**config.mk**
```make
export PLATFORM = ihp-sg13g2
export DESIGN_NAME = alu_rr_sequencer
export DESIGN_NICKNAME = d
export VERILOG_FILES = /design/src/rtl/alu_rr_sequencer.sv
export SDC_FILE = /design/constraint.sdc
export NUM_CORES = 1
export LEC_CHECK = 0
export ABC_AREA = 1
export BUFFER_PORTS_ARGS = -buffer_cell sg13g2_buf_2
export CAP_MARGIN = 0
export CORE_ASPECT_RATIO = 0.7
export CORE_MARGIN = 25
export CORE_UTILIZATION = 55
export DETAILED_ROUTE_END_ITERATION = 8
export GPL_ROUTABILITY_DRIVEN = 0
export PLACE_DENSITY = 0.8
export SYNTH_ARGS = -nofsm -noshare
export SYNTH_HDL_FRONTEND = slang
export SYNTH_SLANG_ARGS = --single-unit
export TNS_END_PERCENT = 30
```
**constraint.sdc**
```tcl
create_clock -name clk -period 3.9 [get_ports clk]
set_input_delay 0 -clock clk [delete_from_list [all_inputs] [get_ports clk]]
set_output_delay 0 -clock clk [all_outputs]
set_load 0.005 [all_outputs]
```
**src/rtl/alu_rr_sequencer.sv**
```systemverilog
// rtl/alu_rr_sequencer.sv - round-robin shared ALU sequencer with a tagged response port
//
// Purpose: arbitrates two valid/ready requesters onto one ALU. A granted op is
// latched in IDLE, evaluated in EXEC, and its result is held in RESP until accepted.
// FSM: IDLE -> EXEC -> RESP -> IDLE.
// Ports:
//   clk, rst                  clock, synchronous active-high reset
//   reqN_valid/ready          requester N handshake (N = 0, 1)
//   reqN_a, reqN_b, reqN_ctrl requester N operands and op code
//   rsp_valid/ready           response handshake
//   rsp_id                    requester that owns the response
//   rsp_data, rsp_zero/ovf/cout  ALU result and flags
//   stat_cnt0/1               saturating grant counters
// Optional feature: ALU_RR_STATS_EN builds the grant counters; otherwise they read 0.

module alu_rr_alu #(
    parameter int WIDTH = 32
) (
    input  logic [3:0]       ctrl,
    input  logic [WIDTH-1:0] a,
    input  logic [WIDTH-1:0] b,
    output logic [WIDTH-1:0] result,
    output logic             zero,
    output logic             ovf,
    output logic             cout
);
    logic [WIDTH:0]   sum;
    logic [WIDTH-1:0] diff;

    assign sum  = {1'b0, a} + {1'b0, b};
    assign diff = a - b;

    always_comb begin
        result = sum[WIDTH-1:0];
        ovf    = 1'b0;
        cout   = 1'b0;
        case (ctrl)
            4'b0000: result = a & b;
            4'b0001: result = a | b;
            4'b0110: begin
                result = diff;
                // Operands of differing sign whose difference flips away from a.
                ovf    = (a[WIDTH-1] != b[WIDTH-1]) && (diff[WIDTH-1] != a[WIDTH-1]);
            end
            4'b0111: result = {{(WIDTH-1){1'b0}}, ($signed(a) < $signed(b))};
            4'b1100: result = ~(a | b);
            4'b1111: result = {{(WIDTH-1){1'b0}}, (a == b)};
            default: begin
                // 0010 and every unassigned code execute as ADD.
                result = sum[WIDTH-1:0];
                cout   = sum[WIDTH];
                ovf    = (a[WIDTH-1] == b[WIDTH-1]) && (sum[WIDTH-1] != a[WIDTH-1]);
            end
        endcase
        zero = (result == '0);
    end
endmodule

module alu_rr_sequencer #(
    parameter int WIDTH  = 32,
    parameter int STAT_W = 16
) (
    input  logic              clk,
    input  logic              rst,
    input  logic              req0_valid,
    output logic              req0_ready,
    input  logic [WIDTH-1:0]  req0_a,
    input  logic [WIDTH-1:0]  req0_b,
    input  logic [3:0]        req0_ctrl,
    input  logic              req1_valid,
    output logic              req1_ready,
    input  logic [WIDTH-1:0]  req1_a,
    input  logic [WIDTH-1:0]  req1_b,
    input  logic [3:0]        req1_ctrl,
    output logic              rsp_valid,
    input  logic              rsp_ready,
    output logic              rsp_id,
    output logic [WIDTH-1:0]  rsp_data,
    output logic              rsp_zero,
    output logic              rsp_ovf,
    output logic              rsp_cout,
    output logic [STAT_W-1:0] stat_cnt0,
    output logic [STAT_W-1:0] stat_cnt1
);
    typedef enum logic [1:0] {S_IDLE, S_EXEC, S_RESP} state_t;

    state_t           state_q, state_d;
    logic             last_grant_q, last_grant_d;
    logic [WIDTH-1:0] op_a_q, op_a_d, op_b_q, op_b_d;
    logic [3:0]       op_ctrl_q, op_ctrl_d;
    logic             op_id_q, op_id_d;
    logic             rsp_valid_q, rsp_valid_d;
    logic             rsp_id_q, rsp_id_d;
    logic [WIDTH-1:0] rsp_data_q, rsp_data_d;
    logic             rsp_zero_q, rsp_zero_d;
    logic             rsp_ovf_q, rsp_ovf_d;
    logic             rsp_cout_q, rsp_cout_d;

    logic             grant0, grant1;
    logic [WIDTH-1:0] alu_result;
    logic             alu_zero, alu_ovf, alu_cout;

    // On a tie the requester that did not win last time is granted.
    assign grant0 = req0_valid && (!req1_valid || last_grant_q);
    assign grant1 = req1_valid && (!req0_valid || !last_grant_q);

    assign req0_ready = (state_q == S_IDLE) && grant0;
    assign req1_ready = (state_q == S_IDLE) && grant1;

    alu_rr_alu #(.WIDTH(WIDTH)) u_alu (
        .ctrl   (op_ctrl_q),
        .a      (op_a_q),
        .b      (op_b_q),
        .result (alu_result),
        .zero   (alu_zero),
        .ovf    (alu_ovf),
        .cout   (alu_cout)
    );

    always_comb begin
        state_d      = state_q;
        last_grant_d = last_grant_q;
        op_a_d       = op_a_q;
        op_b_d       = op_b_q;
        op_ctrl_d    = op_ctrl_q;
        op_id_d      = op_id_q;
        rsp_valid_d  = rsp_valid_q;
        rsp_id_d     = rsp_id_q;
        rsp_data_d   = rsp_data_q;
        rsp_zero_d   = rsp_zero_q;
        rsp_ovf_d    = rsp_ovf_q;
        rsp_cout_d   = rsp_cout_q;
        case (state_q)
            S_IDLE: begin
                if (grant0 || grant1) begin
                    op_a_d       = grant1 ? req1_a    : req0_a;
                    op_b_d       = grant1 ? req1_b    : req0_b;
                    op_ctrl_d    = grant1 ? req1_ctrl : req0_ctrl;
                    op_id_d      = grant1;
                    last_grant_d = grant1;
                    state_d      = S_EXEC;
                end
            end
            S_EXEC: begin
                rsp_data_d  = alu_result;
                rsp_zero_d  = alu_zero;
                rsp_ovf_d   = alu_ovf;
                rsp_cout_d  = alu_cout;
                rsp_id_d    = op_id_q;
                rsp_valid_d = 1'b1;
                state_d     = S_RESP;
            end
            S_RESP: begin
                // Data and flags are left as-is after acceptance.
                if (rsp_ready) begin
                    rsp_valid_d = 1'b0;
                    state_d     = S_IDLE;
                end
            end
            default: state_d = S_IDLE;
        endcase
    end

    always_ff @(posedge clk) begin
        if (rst) begin
            state_q      <= S_IDLE;
            last_grant_q <= 1'b1;
            op_a_q       <= '0;
            op_b_q       <= '0;
            op_ctrl_q    <= '0;
            op_id_q      <= 1'b0;
            rsp_valid_q  <= 1'b0;
            rsp_id_q     <= 1'b0;
            rsp_data_q   <= '0;
            rsp_zero_q   <= 1'b0;
            rsp_ovf_q    <= 1'b0;
            rsp_cout_q   <= 1'b0;
        end else begin
            state_q      <= state_d;
            last_grant_q <= last_grant_d;
            op_a_q       <= op_a_d;
            op_b_q       <= op_b_d;
            op_ctrl_q    <= op_ctrl_d;
            op_id_q      <= op_id_d;
            rsp_valid_q  <= rsp_valid_d;
            rsp_id_q     <= rsp_id_d;
            rsp_data_q   <= rsp_data_d;
            rsp_zero_q   <= rsp_zero_d;
            rsp_ovf_q    <= rsp_ovf_d;
            rsp_cout_q   <= rsp_cout_d;
        end
    end

    assign rsp_valid = rsp_valid_q;
    assign rsp_id    = rsp_id_q;
    assign rsp_data  = rsp_data_q;
    assign rsp_zero  = rsp_zero_q;
    assign rsp_ovf   = rsp_ovf_q;
    assign rsp_cout  = rsp_cout_q;

`ifdef ALU_RR_STATS_EN
    logic [STAT_W-1:0] stat_cnt0_q, stat_cnt0_d, stat_cnt1_q, stat_cnt1_d;

    always_comb begin
        stat_cnt0_d = stat_cnt0_q;
        stat_cnt1_d = stat_cnt1_q;
        if (req0_valid && req0_ready && (stat_cnt0_q != '1)) stat_cnt0_d = stat_cnt0_q + 1'b1;
        if (req1_valid && req1_ready && (stat_cnt1_q != '1)) stat_cnt1_d = stat_cnt1_q + 1'b1;
    end

    always_ff @(posedge clk) begin
        if (rst) begin
            stat_cnt0_q <= '0;
            stat_cnt1_q <= '0;
        end else begin
            stat_cnt0_q <= stat_cnt0_d;
            stat_cnt1_q <= stat_cnt1_d;
        end
    end

    assign stat_cnt0 = stat_cnt0_q;
    assign stat_cnt1 = stat_cnt1_q;
`else
    assign stat_cnt0 = '0;
    assign stat_cnt1 = '0;
`endif
endmodule

```
# Yosys cells after proc, flatten, opt, wreduce, memory -nomap -nowiden
# Index checks and enable logic that the tools add are counted.
[word_totals] register_bits=109
[op_classes] n_mux=11 bitwise=3 magnitude_cmp=1 addsub=2 eq_ne=14 n_reduce_logical=21
[ops] cell="32-bit case mux with 6 select lines" n=1
[ops] cell="32-bit 2-to-1 mux" n=2
[ops] cell="32-bit by 32-bit adder with 33-bit output" n=1
[ops] cell="32-bit AND" n=1
[ops] cell="32-bit equality test" n=1
[ops] cell="32-bit logical NOT" n=1
[ops] cell="32-bit less-than comparator" n=1
[ops] cell="32-bit NOT" n=1
[ops] cell="32-bit bitwise OR" n=1
[ops] cell="32-bit subtractor" n=1
[ops] cell="4-bit by 3-bit equality test with 1-bit output, second input constant" n=2
[ops] cell="4-bit equality test, second input constant" n=2
[ops] cell="1-bit logical AND" n=6
[ops] cell="2-bit case mux with 3 select lines" n=1
[ops] cell="2-bit AND reduction" n=3
[ops] cell="6-bit OR reduction" n=1
[ops] cell="5-bit OR reduction" n=1
[ops] cell="4-bit by 1-bit equality test with 1-bit output, second input constant" n=1
[ops] cell="4-bit logical NOT" n=1
[ops] cell="2-bit 2-to-1 mux" n=2
[ops] cell="4-bit 2-to-1 mux" n=1
[ops] cell="1-bit case mux with 2 select lines" n=2
[ops] cell="1-bit logical NOT" n=3
[ops] cell="1-bit logical OR" n=3
[ops] cell="9 further kinds" n=12

# Logic depth before layout (Yosys ltp)
# Gate-level depths: netlist of run 1.
[logic_depth] ltp_word=6 ltp_mapped=30 depth_no_buf=30

# Cells and area by module
# From an unflattened synthesis of run 1, not the netlist that was laid out.
[unflattened] cells_unflattened=1641 hier_area_um2=19426.4
[modules_own_cells] mod="alu_rr_sequencer" seq_area_each_um2=5339.8 area_each_um2=11811.7 cells_per_inst=746 instances=1
[modules_own_cells] mod="alu_rr_alu" seq_area_each_um2=0.0 area_each_um2=7614.6 cells_per_inst=895 instances=1

# Worst setup path before layout of run 1
# OpenSTA, ideal clock, no wires.
[synth_timing] path_type="register -> register" from="register op_a_q[1]" to="register rsp_zero_q, in the netlist rsp_zero" setup_ps=121 path_stages_with_launch=29 period_less_slack_ps=2274 required_ps=3779 arrival_ps=2153 slack_ps=1626 cell_sequence="dfrbpq_1 buf_16 xor2_1 nand2_2 nand2b_2 nand3_1 nand2_2 nand3_1 nand2_2 nand3_1 nand2_2 nand3_1 nand2_2 nand3_1 nand2_2 nand2_2 nand2_2 nand2_2 nand2_2 nand2_2 nand2_2 nand2_2 nand3_1 nand3_1 nor3_2 nand3_1 nor3_2 nand3_1 a21oi_2"
[synth_between] elab_chain_cells=4 word_cells_on_any_way=9 classes_between="add/sub (2); order compare (1); eq/ne (1); mux (1); bitwise (3); reduce/logical (1)"
[synth_rtl] item="from (decl)" line="89" text="logic [WIDTH-1:0] op_a_q, op_a_d, op_b_q, op_b_d;"
[synth_rtl] item="from (signal assigned)" line="181" text="op_a_q <= op_a_d;"
[synth_rtl] item="parallel branches: the longest is 2 deep, another holds 32-bit by 32-bit adder with 33-bit output"
[synth_rtl] item="32-bit case mux with 6 select lines *" line="37" text="case (ctrl)"
[synth_rtl] item="32-bit logical NOT *" line="55" text="zero = (result == '0);"
[synth_rtl] item="to (signal assigned)" line="188" text="rsp_zero_q <= rsp_zero_d;"
[synth_rtl] item="to (decl)" line="95" text="logic rsp_zero_q, rsp_zero_d;"
# Every way passes the cells marked *.
# A chain may end at the register's enable or synchronous reset.

# Worst setup path after layout of run 1
# Same ends and word-level chain as after synthesis.

==> out/metrics.cfg, run 1 <==
[grt]
antenna_found_initial = 0
grt_pass1_vias = 11100
grt_pass1_wl_um = 74500
overflow = 0
track_usage_pct = 12.5
grt_max_degree = 17

[flow_run]
drv_cap = 0

[timing]
finalMaxSlewViolations = 0
timing.hold.ws_ns = 0.240
worst_slack_ns = 1.08
finalCritPeriodShare_pct = 72.4
setup_viol = 0
period_minus_slack_ns = 2.82
tns_ns = 0
drv_fanout = 1
rsz0062_at_grt = no
finalHoldViolations = 0
clock_skew_ns = 0.00909
tightest_slew_ns = 0.439
max_freq_mhz = 354
relSlewSlack_pct = 82.5

[power]
p_leak_nw = 622
ir_worst_vdd_uv = 10300
pwr_density_cell_nw_per_um2 = 183
total_power_mw = 4.01

[yosys]
synth_area_um2 = 16600
avgSynthCellArea_um2 = 11.7
ys_seq_area_share_pct = 32.2
synthCells = 1420
synth_cell_type_count = 33
yosysWarnings = 1
ys_ff_latch = 109

[cts]
cts-resized-gates = 0
clock-sinks = 109
htreeDepth = 4
worstSkewPairLatency_ns = 0.31
numCtsBuffers = 17
cts_tree = done
cts_root_buf = buf_8
clk_pin_slew_worst_paths_ns = 0.03
cts_buffer_depth = 2

[final_layout]
fin_nets = 2026
area_growth_pct = 32.5
finalNonFillerCells = 1886
final_util_pct = 73.8
diodes = 0
drive_gt1_share_pct = 14.3
stdcell_area_um2 = 21900

[worst_hold_path]
hold_path_class = in2out
hold_depth = 4
hp-start = req0_valid
min_to = req0_ready

[route]
avgRoutedWirePerCell_um = 25.5
first_pass_iters = 5
metal4_length_um = 2930
drcViolationCount = 0
final_antenna_net_count = 0
post_drt_via_cell_ratio = 5.96
num_vias = 11200
drtIter0Drc = 765
metal2_length_um = 23300
wirelength_um = 48100
dr_wl_metal3_um = 21600

[outcome]
status = finished, violations left
violations = fanout limit

[floorplan]
die_h_um = 195
core_area_um2 = 29700
num_rows = 38
die_w_um = 257
die_area_um2 = 50300
taps = 0
initial_core_util_pct = 55.7
pin_count = 212

[placed_design]
dpl_cell_area_um2 = 18900
numPortBuffers = 179
hpwl_um = 38000
dpl_worst_slack_ns = 1.16
dpl.cell_count = 1729

[critical_path]
r2r-start = op_a_q[1]
critPathMaxStageDelay_ns = 0.25
critPathKind = reg2reg
cp-end-kind = register
r2r_slack_ns = 1.08
critPathLaunch = op_a_q[1]
slowest_stage = dfrbpq_1
required_ns = 4.07
arrival_ns = 3.00
crit_path_start_kind = register
cpMostUsedCell = nand2_2
r2r-end = rsp_zero
cp_top_family = simple AND/OR/NAND/NOR gates
path_max_fanout = 6
reg2reg_depth = 26
cp_num_buf_inv = 0

synth_stat cells:
cell type,count,area (um^2)
a21o_1,2,25.4
a21oi_1,209,1900
a21oi_2,1,14.5
a221oi_1,81,1180
a22oi_1,11,119
and2_1,8,72.6
and3_1,2,25.4
and4_1,1,14.5
buf_1,88,639
buf_16,1,45.4
buf_4,1,14.5
buf_8,9,212
dfrbpq_1,109,5340
inv_1,181,985
inv_2,6,43.5
nand2_1,221,1600
nand2_2,54,588
nand2b_1,19,172
nand2b_2,1,14.5
nand3_1,69,626
nand3b_1,3,38.1
nand4_1,5,54.4
nor2_1,191,1390
nor2_2,9,98.0
nor2b_1,7,63.5
nor3_1,14,127
nor3_2,2,32.7
nor4_1,3,32.7
o21ai_1,93,844
tiehi,1,7.26
tielo,1,7.26
xnor2_1,16,232
xor2_1,1,14.5
power by group:
group	internal, mW	total (mW)	switching (mW)
Clock	0.617	0.956	0.339
Sequential	1.68	1.74	0.0681
Combinational	0.502	1.31	0.806
Total	2.80	4.01	1.21
cells by family after synthesis:
family          Yosys count  synth area share [%]
flops                   109                  32.2
simple gates            609                  29.9
xor+xnor                 17                  1.49
compound gates          397                  24.6
other cells               2                0.0876
buf+inv                 286                  11.7
what timing repair did:
item                      4_1_cts  5_1_grt
hold buffers                  137        0
hold endpoints to repair       70        0
setup buffers                   0        0
flip-flops by register name, summed over array words and instances (netlist names), 2 cells and up:
name / count
op_a_q: 32
op_b_q: 32
op_ctrl_q: 4
rsp_data: 32
state_q: 2
worst reg2reg max path, stage by stage (launching register included):
cell	delay [ns]
dfrbpq_1	0.25
xnor2_1	0.20
nand2_2	0.11
nand3_1	0.08
nand2_1	0.09
o21ai_1	0.21
nand2_2	0.09
nand2_2	0.05
nand2_1	0.06
nand2_2	0.06
nand2_2	0.06
nand2_2	0.06
nand2_2	0.06
nand2_1	0.10
nand2_2	0.06
and2_1	0.10
o21ai_1	0.18
nand2_2	0.09
nand2_2	0.07
nand2_2	0.06
nand2b_1	0.07
xnor2_1	0.07
a21oi_1	0.08
nand2_1	0.13
nor3_2	0.14
nand3_1	0.11
a21oi_2	0.07
worst max path at each step:
stage,endpoint,slack (ns),cells past startpoint
2_1_floorplan,rsp_zero,1.63,28
3_3_place_gp,rsp_zero,1.21,27
3_5_place_dp,rsp_zero,1.16,27
4_1_cts,rsp_zero,1.12,27
5_1_grt,rsp_zero,0.81,26
6_report,rsp_zero,1.08,26
layout by cell type (no fill, tap or decap), types with 19 or more instances in the layout:
master and count:
nand2_1 221, buf_2 179, nor2_1 191, o21ai_1 93, nand2_2 54, tielo 32, buf_1 90, a221oi_1 81
nand3_1 69, dlygate4sd3_1 137, a21oi_1 209, tiehi 109, nand2b_1 19, dfrbpq_1 109, inv_1 184
cell type report:
| class | instances | area, um^2 |
|---|---|---|
| clock buffer | 17 | 749 |
| clock inverter | 3 | 16.3 |
| fill | 1484 | 7770 |
| inverter | 187 | 1030 |
| multi-input combinational | 1023 | 9270 |
| sequential | 109 | 5340 |
| tie | 141 | 1020 |
| timing repair buffer | 406 | 4510 |
routing by layer:
layer / track usage [%] / part of all wire, % / up-vias
Metal4: 0.248 / 6.1 / 20
Metal1: - / - / 5609
Metal3: 20.6 / 45 / 522
Metal2: 30.1 / 48 / 5091
Metal5: 0.0622 / 0.54 / -
Power figures use the tool's default switching activity.
==> run 2, diff against run 1 <==
- ABC_AREA: 1 -> 0
- CORE_UTILIZATION: 55 -> 54
- clock period: 3.9 -> 2.45 ns (I/O delays scaled with it)
==> run 2 against run 1 <==
Compared with the run above:
- the flow finishes with violations (fanout limit, setup timing)
- final cell count increased by 18%
- clock power rose by 59%
- core utilization down 4.6 points
- combinational power grew 130%
- clock-buffer cell count unchanged
- register-to-register slack got worse by 1.1 ns
- clock skew is essentially flat
- die area rose by 22%
- setup slack worse by 1.1 ns
- global-route usage shrank 0.57 points
- largest cell class unchanged
==> out/metrics.cfg, run 2 <==
[floorplan]
initial_core_util_pct = 54.9  ; -0.87 points
num_rows = 43  ; +13%
die_h_um = 215  ; +9.9%
taps = 0  ; unchanged
pin_count = 212  ; unchanged
die_area_um2 = 61200  ; +22%
die_w_um = 285  ; +11%
core_area_um2 = 38100  ; +28%

[final_layout]
final_util_pct = 69.3  ; -4.6 points
drive_gt1_share_pct = 14.1  ; -0.16 points
finalNonFillerCells = 2219  ; +18%
area_growth_pct = 26.3
layout_commonest_cell = nor2_1
num-fill-cells = 1978  ; +33%
final_cell_mix = nor2_1, buf_1, buf_2
diodes = 0  ; unchanged
fin_nets = 2359  ; +16%

[grt]
track_usage_pct = 12.0  ; -0.57 points
busiest_layer = Metal2
grt_pass1_wl_um = 86400  ; +16%
use_metal2_pct = 28.7  ; -1.4 points
grt_use_metal3_pct = 19.6  ; -1.0 points
grt_pass1_vias = 12800  ; +15%
use_metal4_pct = 0.563  ; +0.32 points
antenna_found_initial = 0  ; unchanged
overflow = 0  ; unchanged
grt_max_degree = 17  ; unchanged

[critical_path]
required_ns = 2.63  ; -1.44 ns
cp-end-kind = register
cp_top_family = compound AO/OA/AOI/OAI gates
cp_num_buf_inv = 2  ; +2
path_cells = or2_1 -> a221oi_1 -> o21ai_1 -> nor4_2 -> a221oi_1 -> buf_2 -> a221oi_1 -> a21oi_2 -> o21ai_1 -> mux2_1 -> o21ai_1 -> buf_1 -> nor2_1 -> nor2_1
critPathMaxStageDelay_ns = 0.24  ; about the same
arrival_ns = 2.65  ; -0.35 ns
path_max_fanout = 5  ; -1
slowest_stage = o21ai_1
crit_path_start_kind = register
critPathKind = reg2reg

[power]
p_leak_nw = 891  ; +43%
intPower_mw = 4.93  ; +76%
p_seq_share_pct = 38.6  ; -4.9 points
pwr-share-clk_pct = 20.9  ; -3.0 points
ir_worst_vdd_uv = 7260  ; -30%
comb_power_share_pct = 40.5  ; +7.9 points
switching_share_pct = 32.3  ; +2.0 points
p_switching_mw = 2.35  ; +94%
total_power_mw = 7.28  ; +82%
pwr_density_cell_nw_per_um2 = 276  ; +51%

[timing]
period_minus_slack_ns = 2.47  ; -0.353 ns
drv_fanout = 1  ; unchanged
clock_skew_ns = 0.00913  ; +0.0000405 ns
tns_ns = -0.0331  ; -0.0331 ns
finalCritPeriodShare_pct = 101  ; +28 points
relSlewSlack_pct = 72.5  ; -10 points
max_freq_mhz = 405  ; +14%
finalMaxSlewViolations = 0  ; unchanged
rsz0062_at_grt = yes
finalHoldViolations = 0  ; unchanged
setup_viol = 2  ; +2
worst_slack_ns = -0.0216  ; -1.10 ns
tightest_slew_ns = 0.689  ; +0.250 ns

[cts]
cts_buffer_depth = 2  ; unchanged
cts_root_buf = buf_8
worstSkewPairLatency_ns = 0.31  ; about the same
cts_tree = done
clk_pin_slew_worst_paths_ns = 0.03  ; about the same
numCtsBuffers = 17  ; unchanged
clock-sinks = 109  ; unchanged
htreeDepth = 4  ; unchanged

[worst_hold_path]
hold_path_class = in2reg

[yosys]
synthTopCellsByCount = nor2_1, o21ai_1, buf_1, nor3_1, dfrbpq_1
ys_seq_area_share_pct = 25.6  ; -6.7 points
yosys-top-cells-area = dfrbpq_1, nor2_1, mux2_1
synth_top_cell_area_share_pct = 25.6  ; -6.7 points
avgSynthCellArea_um2 = 12.5  ; +7.0%
yosysWarnings = 1  ; unchanged
synthCells = 1674  ; +18%
ys_ff_latch = 109  ; unchanged
yosysMostFrequentCell = nor2_1
synth_top_flop_cell = dfrbpq_1
synth_top_area_cell = dfrbpq_1
synth_area_um2 = 20900  ; +26%
synth_cell_type_count = 42  ; +27%

[route]
drcViolationCount = 0  ; unchanged
wirelength_um = 58100  ; +21%
first_pass_iters = 5  ; unchanged
drtIter0Drc = 869  ; +14%
final_antenna_net_count = 0  ; unchanged
post_drt_via_cell_ratio = 6.07  ; +1.9%
num_vias = 13500  ; +20%
avgRoutedWirePerCell_um = 26.2  ; +2.7%

[placed_design]
numPortBuffers = 179  ; unchanged
hpwl_um = 45600  ; +20%
dpl.cell_count = 2030  ; +17%
dpl_worst_slack_ns = -0.0573  ; -1.21 ns

[outcome]
status = finished, violations left
violations = fanout limit, setup timing

[flow_run]
drv_cap = 0  ; unchanged

run 2: through the flow:
| stage | hold slack, ns | instance area, um^2 |
|---|---|---|
| floorplan | 0.0609 | 21900 |
| global placement | 0.160 | 23000 |
| detailed placement | 0.171 | 23000 |
| CTS | 0.00199 | 25900 |
| global route | 0.0172 | 26400 |
| finish | 0.0139 | 26400 |
run 2: power by group through the flow:
stage	sequential [mW]	clock [mW]	combinational, mW
floorplan	2.72	0	2.04
global placement	2.81	0	2.49
detailed placement	2.82	0	2.55
CTS	2.80	1.55	2.75
global route	2.83	1.61	3.18
finish	2.81	1.52	2.95
run 2: worst paths after layout:
kind	start	endpoint	slack [ns]	cells after the start
setup / recovery	op_b_q[16]	rsp_data[31]	-0.02	14
hold / removal	req1_b[16]	op_b_q[16]	0.01	4
setup reg to reg	op_b_q[16]	rsp_data[31]	-0.02	14
hold reg to reg	rsp_id	rsp_id	0.30	2
run 2: logic make-up (layout without fill, tap and decap cells):
group           after synthesis  after routing  share of synthesized area, %
mux                          77             77                          6.70
other cells                   2            141                        0.0695
buf+inv                     276            682                          13.5
compound gates              351            351                          17.4
xor+xnor                     56             56                          3.89
flops                       109            109                          25.6
simple gates                803            803                          32.9
run 2: final cells by class:
class,instances,area [um^2],share of cell area [%]
multi-input combinational,1287,12800,48.7
clock buffer,17,749,2.84
timing repair buffer,622,6150,23.3
clock inverter,3,16.3,0.0619
tie,141,1020,3.88
inverter,40,223,0.846
sequential,109,5380,20.4
run 2: what timing repair did:
item | 4_1_cts | 5_1_grt
setup buffers | 5 | 35
pin swaps | 8 | 53
endpoints found under the hold margin | 70 | 0
hold buffers | 129 | 0
gates resized for setup | 0 | 61
setup endpoints to repair | 2 | 7
run 2: routing by layer:
layer / share of wire (%) / vias to the layer above / wire length (um)
Metal1: - / 6709 / -
Metal2: 49 / 6040 / 28300
Metal5: 0.20 / - / 118
Metal3: 44 / 716 / 25600
Metal4: 7.0 / 15 / 4090
run 2: tightest hold or removal path, delay by kind of cell:
kind	cells	cell delay, ns
buf+inv	1	0.06
simple gates	2	0.11
mux	1	0.11
==> run 3, diff against run 2 <==
- CORE_UTILIZATION: 54 -> 45
- PLACE_DENSITY: 0.8 -> 0.68
==> run 3 against run 2 <==
Compared with the run above:
- the run ends with fanout limit unresolved
- die area rose by 16%
- worst hold slack worse by 0.010 ns
- clock skew down 0.0038 ns
- wire length up 0.42%
- first-iteration DRC count is 7.1% lower
- sequential power is essentially flat
- critical path depth is 2 higher
- power is 0.61% higher
- critical endpoint is now rsp_zero
- largest power group unchanged
==> out/metrics.cfg, run 3 (same netlist as run 2, synthesis figures left out) <==
[outcome]
status = finished, violations left
violations = fanout limit

[grt]
overflow = 0  ; unchanged
use_metal2_pct = 25.1  ; -3.6 points
antenna_found_initial = 0  ; unchanged
use_metal4_pct = 0.296  ; -0.27 points
busiest_layer = Metal2
grt_pass1_vias = 13200  ; +2.8%
grt_pass1_wl_um = 88700  ; +2.6%
track_usage_pct = 10.6  ; -1.3 points
grt_max_degree = 17  ; unchanged
grt_use_metal3_pct = 18.0  ; -1.6 points

[route]
final_antenna_net_count = 0  ; unchanged
avgRoutedWirePerCell_um = 25.7  ; -1.7%
first_pass_iters = 4  ; -1
num_vias = 13200  ; -2.1%
drcViolationCount = 0  ; unchanged
post_drt_via_cell_ratio = 5.82  ; -4.1%
wirelength_um = 58300  ; +0.42%
drtIter0Drc = 807  ; -7.1%

[floorplan]
die_area_um2 = 70800  ; +16%
die_w_um = 308  ; +7.9%
pin_count = 212  ; unchanged
die_h_um = 230  ; +7.3%
core_area_um2 = 45600  ; +20%
taps = 0  ; unchanged
num_rows = 47  ; +9.3%
initial_core_util_pct = 45.8  ; -9.1 points

[placed_design]
numPortBuffers = 179  ; unchanged
hpwl_um = 47500  ; +4.1%
dpl_worst_slack_ns = -0.123  ; -0.0656 ns

[timing]
clock_skew_ns = 0.00536  ; -0.00377 ns
max_freq_mhz = 413  ; +2.2%
finalMaxSlewViolations = 0  ; unchanged
relSlewSlack_pct = 82.2  ; +9.7 points
worst_slack_ns = 0.0308  ; +0.0524 ns
tns_ns = 0  ; +0.0331 ns
period_minus_slack_ns = 2.42  ; -0.0524 ns
drv_fanout = 1  ; unchanged
setup_viol = 0  ; -2
finalCritPeriodShare_pct = 98.7  ; -2.1 points
tightest_slew_ns = 0.446  ; -0.242 ns
finalHoldViolations = 0  ; unchanged
rsz0062_at_grt = yes

[cts]
numCtsBuffers = 17  ; unchanged
cts_buffer_depth = 2  ; unchanged
worstSkewPairLatency_ns = 0.31  ; about the same
clk_pin_slew_worst_paths_ns = 0.03  ; about the same
htreeDepth = 4  ; unchanged
cts_tree = done
clock-sinks = 109  ; unchanged
cts_root_buf = buf_8

[critical_path]
path_cells = buf_2 -> nor2b_2 -> a21o_1 -> buf_1 -> a21o_1 -> a21oi_2 -> o21ai_1 -> a221oi_1 -> buf_1 -> o21ai_1 -> buf_1 -> nand2_1 -> a221oi_1 -> o21ai_1 -> or4_1 -> o21ai_1
cp_top_family = compound AO/OA/AOI/OAI gates
critPathKind = reg2reg
path_max_fanout = 6  ; +1
arrival_ns = 2.60  ; -0.05 ns
cp-end-kind = register
cpMostUsedCell = o21ai_1
r2r_slack_ns = 0.03  ; +0.05 ns
crit_path_start_kind = register
cp_num_buf_inv = 4  ; +2
critPathMaxStageDelay_ns = 0.27  ; +0.03 ns
slowest_stage = or4_1
required_ns = 2.63  ; about the same

[final_layout]
fin_nets = 2406  ; +2.0%
drive_gt1_share_pct = 14.1  ; +0.016 points
multiInputGateArea_um2 = 12800  ; -0.13%
diodes = 0  ; unchanged
final_cell_mix = nor2_1, buf_1, buf_2
regArea_um2 = 5360  ; -0.30%
final_util_pct = 58.7  ; -11 points
num-fill-cells = 2585  ; +31%
area_growth_pct = 28.1

[flow_run]
drv_cap = 0  ; unchanged

[power]
ir_worst_vdd_uv = 10400  ; +43%
p_leak_nw = 1340  ; +50%
pwr_density_cell_nw_per_um2 = 274  ; -0.82%

[worst_hold_path]
hold_path_class = in2reg

run 3: cell count changes in the layout (fill, tap and decap cells not counted), sizes merged:
cell / delta
buf: +48
dlygate4sd3: -1
run 3: report_power, final:
group / switching, mW / internal, mW
combinational: 1.67 / 1.33
sequential: 0.131 / 2.66
clock: 0.551 / 0.984
total: 2.35 / 4.98
run 3: area by class of cell:
cell class / instances / area share, %
sequential: 109 / 20.0
multi-input combinational: 1287 / 47.9
tie: 141 / 3.82
clock inverter: 3 / 0.0610
timing repair buffer: 669 / 24.5
clock buffer: 17 / 2.80
inverter: 40 / 0.834
run 3: timing repair:
action                     in CTS  in global routing
gates resized for setup         2                 52
setup endpoints to repair       5                  9
pin swaps                      12                 40
hold buffers                  126                  2
hold endpoints to repair       69                  1
setup buffers                  12                 29
run 3: routing by layer:
metal,routed length [um],vias to the layer above
Metal1,-,6792
Metal2,28700,5909
Metal3,26900,489
Metal4,2660,7
Metal5,42,-
run 3: path summary, 6_finish.rpt:
path           startpoint            to  cells past startpoint
min reg2reg  rsp_data[11]  rsp_data[11]                      2
max             op_b_q[0]      rsp_zero                     16
max reg2reg     op_b_q[0]      rsp_zero                     16
min            req0_b[20]    op_b_q[20]                      4
run 3: worst reg2reg max path: stages, from the launching register on:
cell      delay (ns)
dfrbpq_1        0.19
buf_2           0.11
nor2b_2         0.13
a21o_1          0.15
buf_1           0.11
a21o_1          0.18
a21oi_2         0.09
o21ai_1         0.13
a221oi_1        0.14
buf_1           0.12
o21ai_1         0.15
buf_1           0.11
nand2_1         0.06
a221oi_1        0.17
o21ai_1         0.10
or4_1           0.27
o21ai_1         0.10
run 3: per-stage QoR:
step / hold WS [ns] / power (mW) / cells / cell area (um^2)
floorplan: 0.0609 / 4.76 / 1813 / 21900
global placement: 0.155 / 5.41 / 2077 / 23400
detailed placement: 0.160 / 5.46 / 2077 / 23400
CTS: 0.0000447 / 7.20 / 2235 / 26300
global route: 0.0105 / 7.71 / 2266 / 26800
finish: 0.00371 / 7.33 / 2266 / 26800
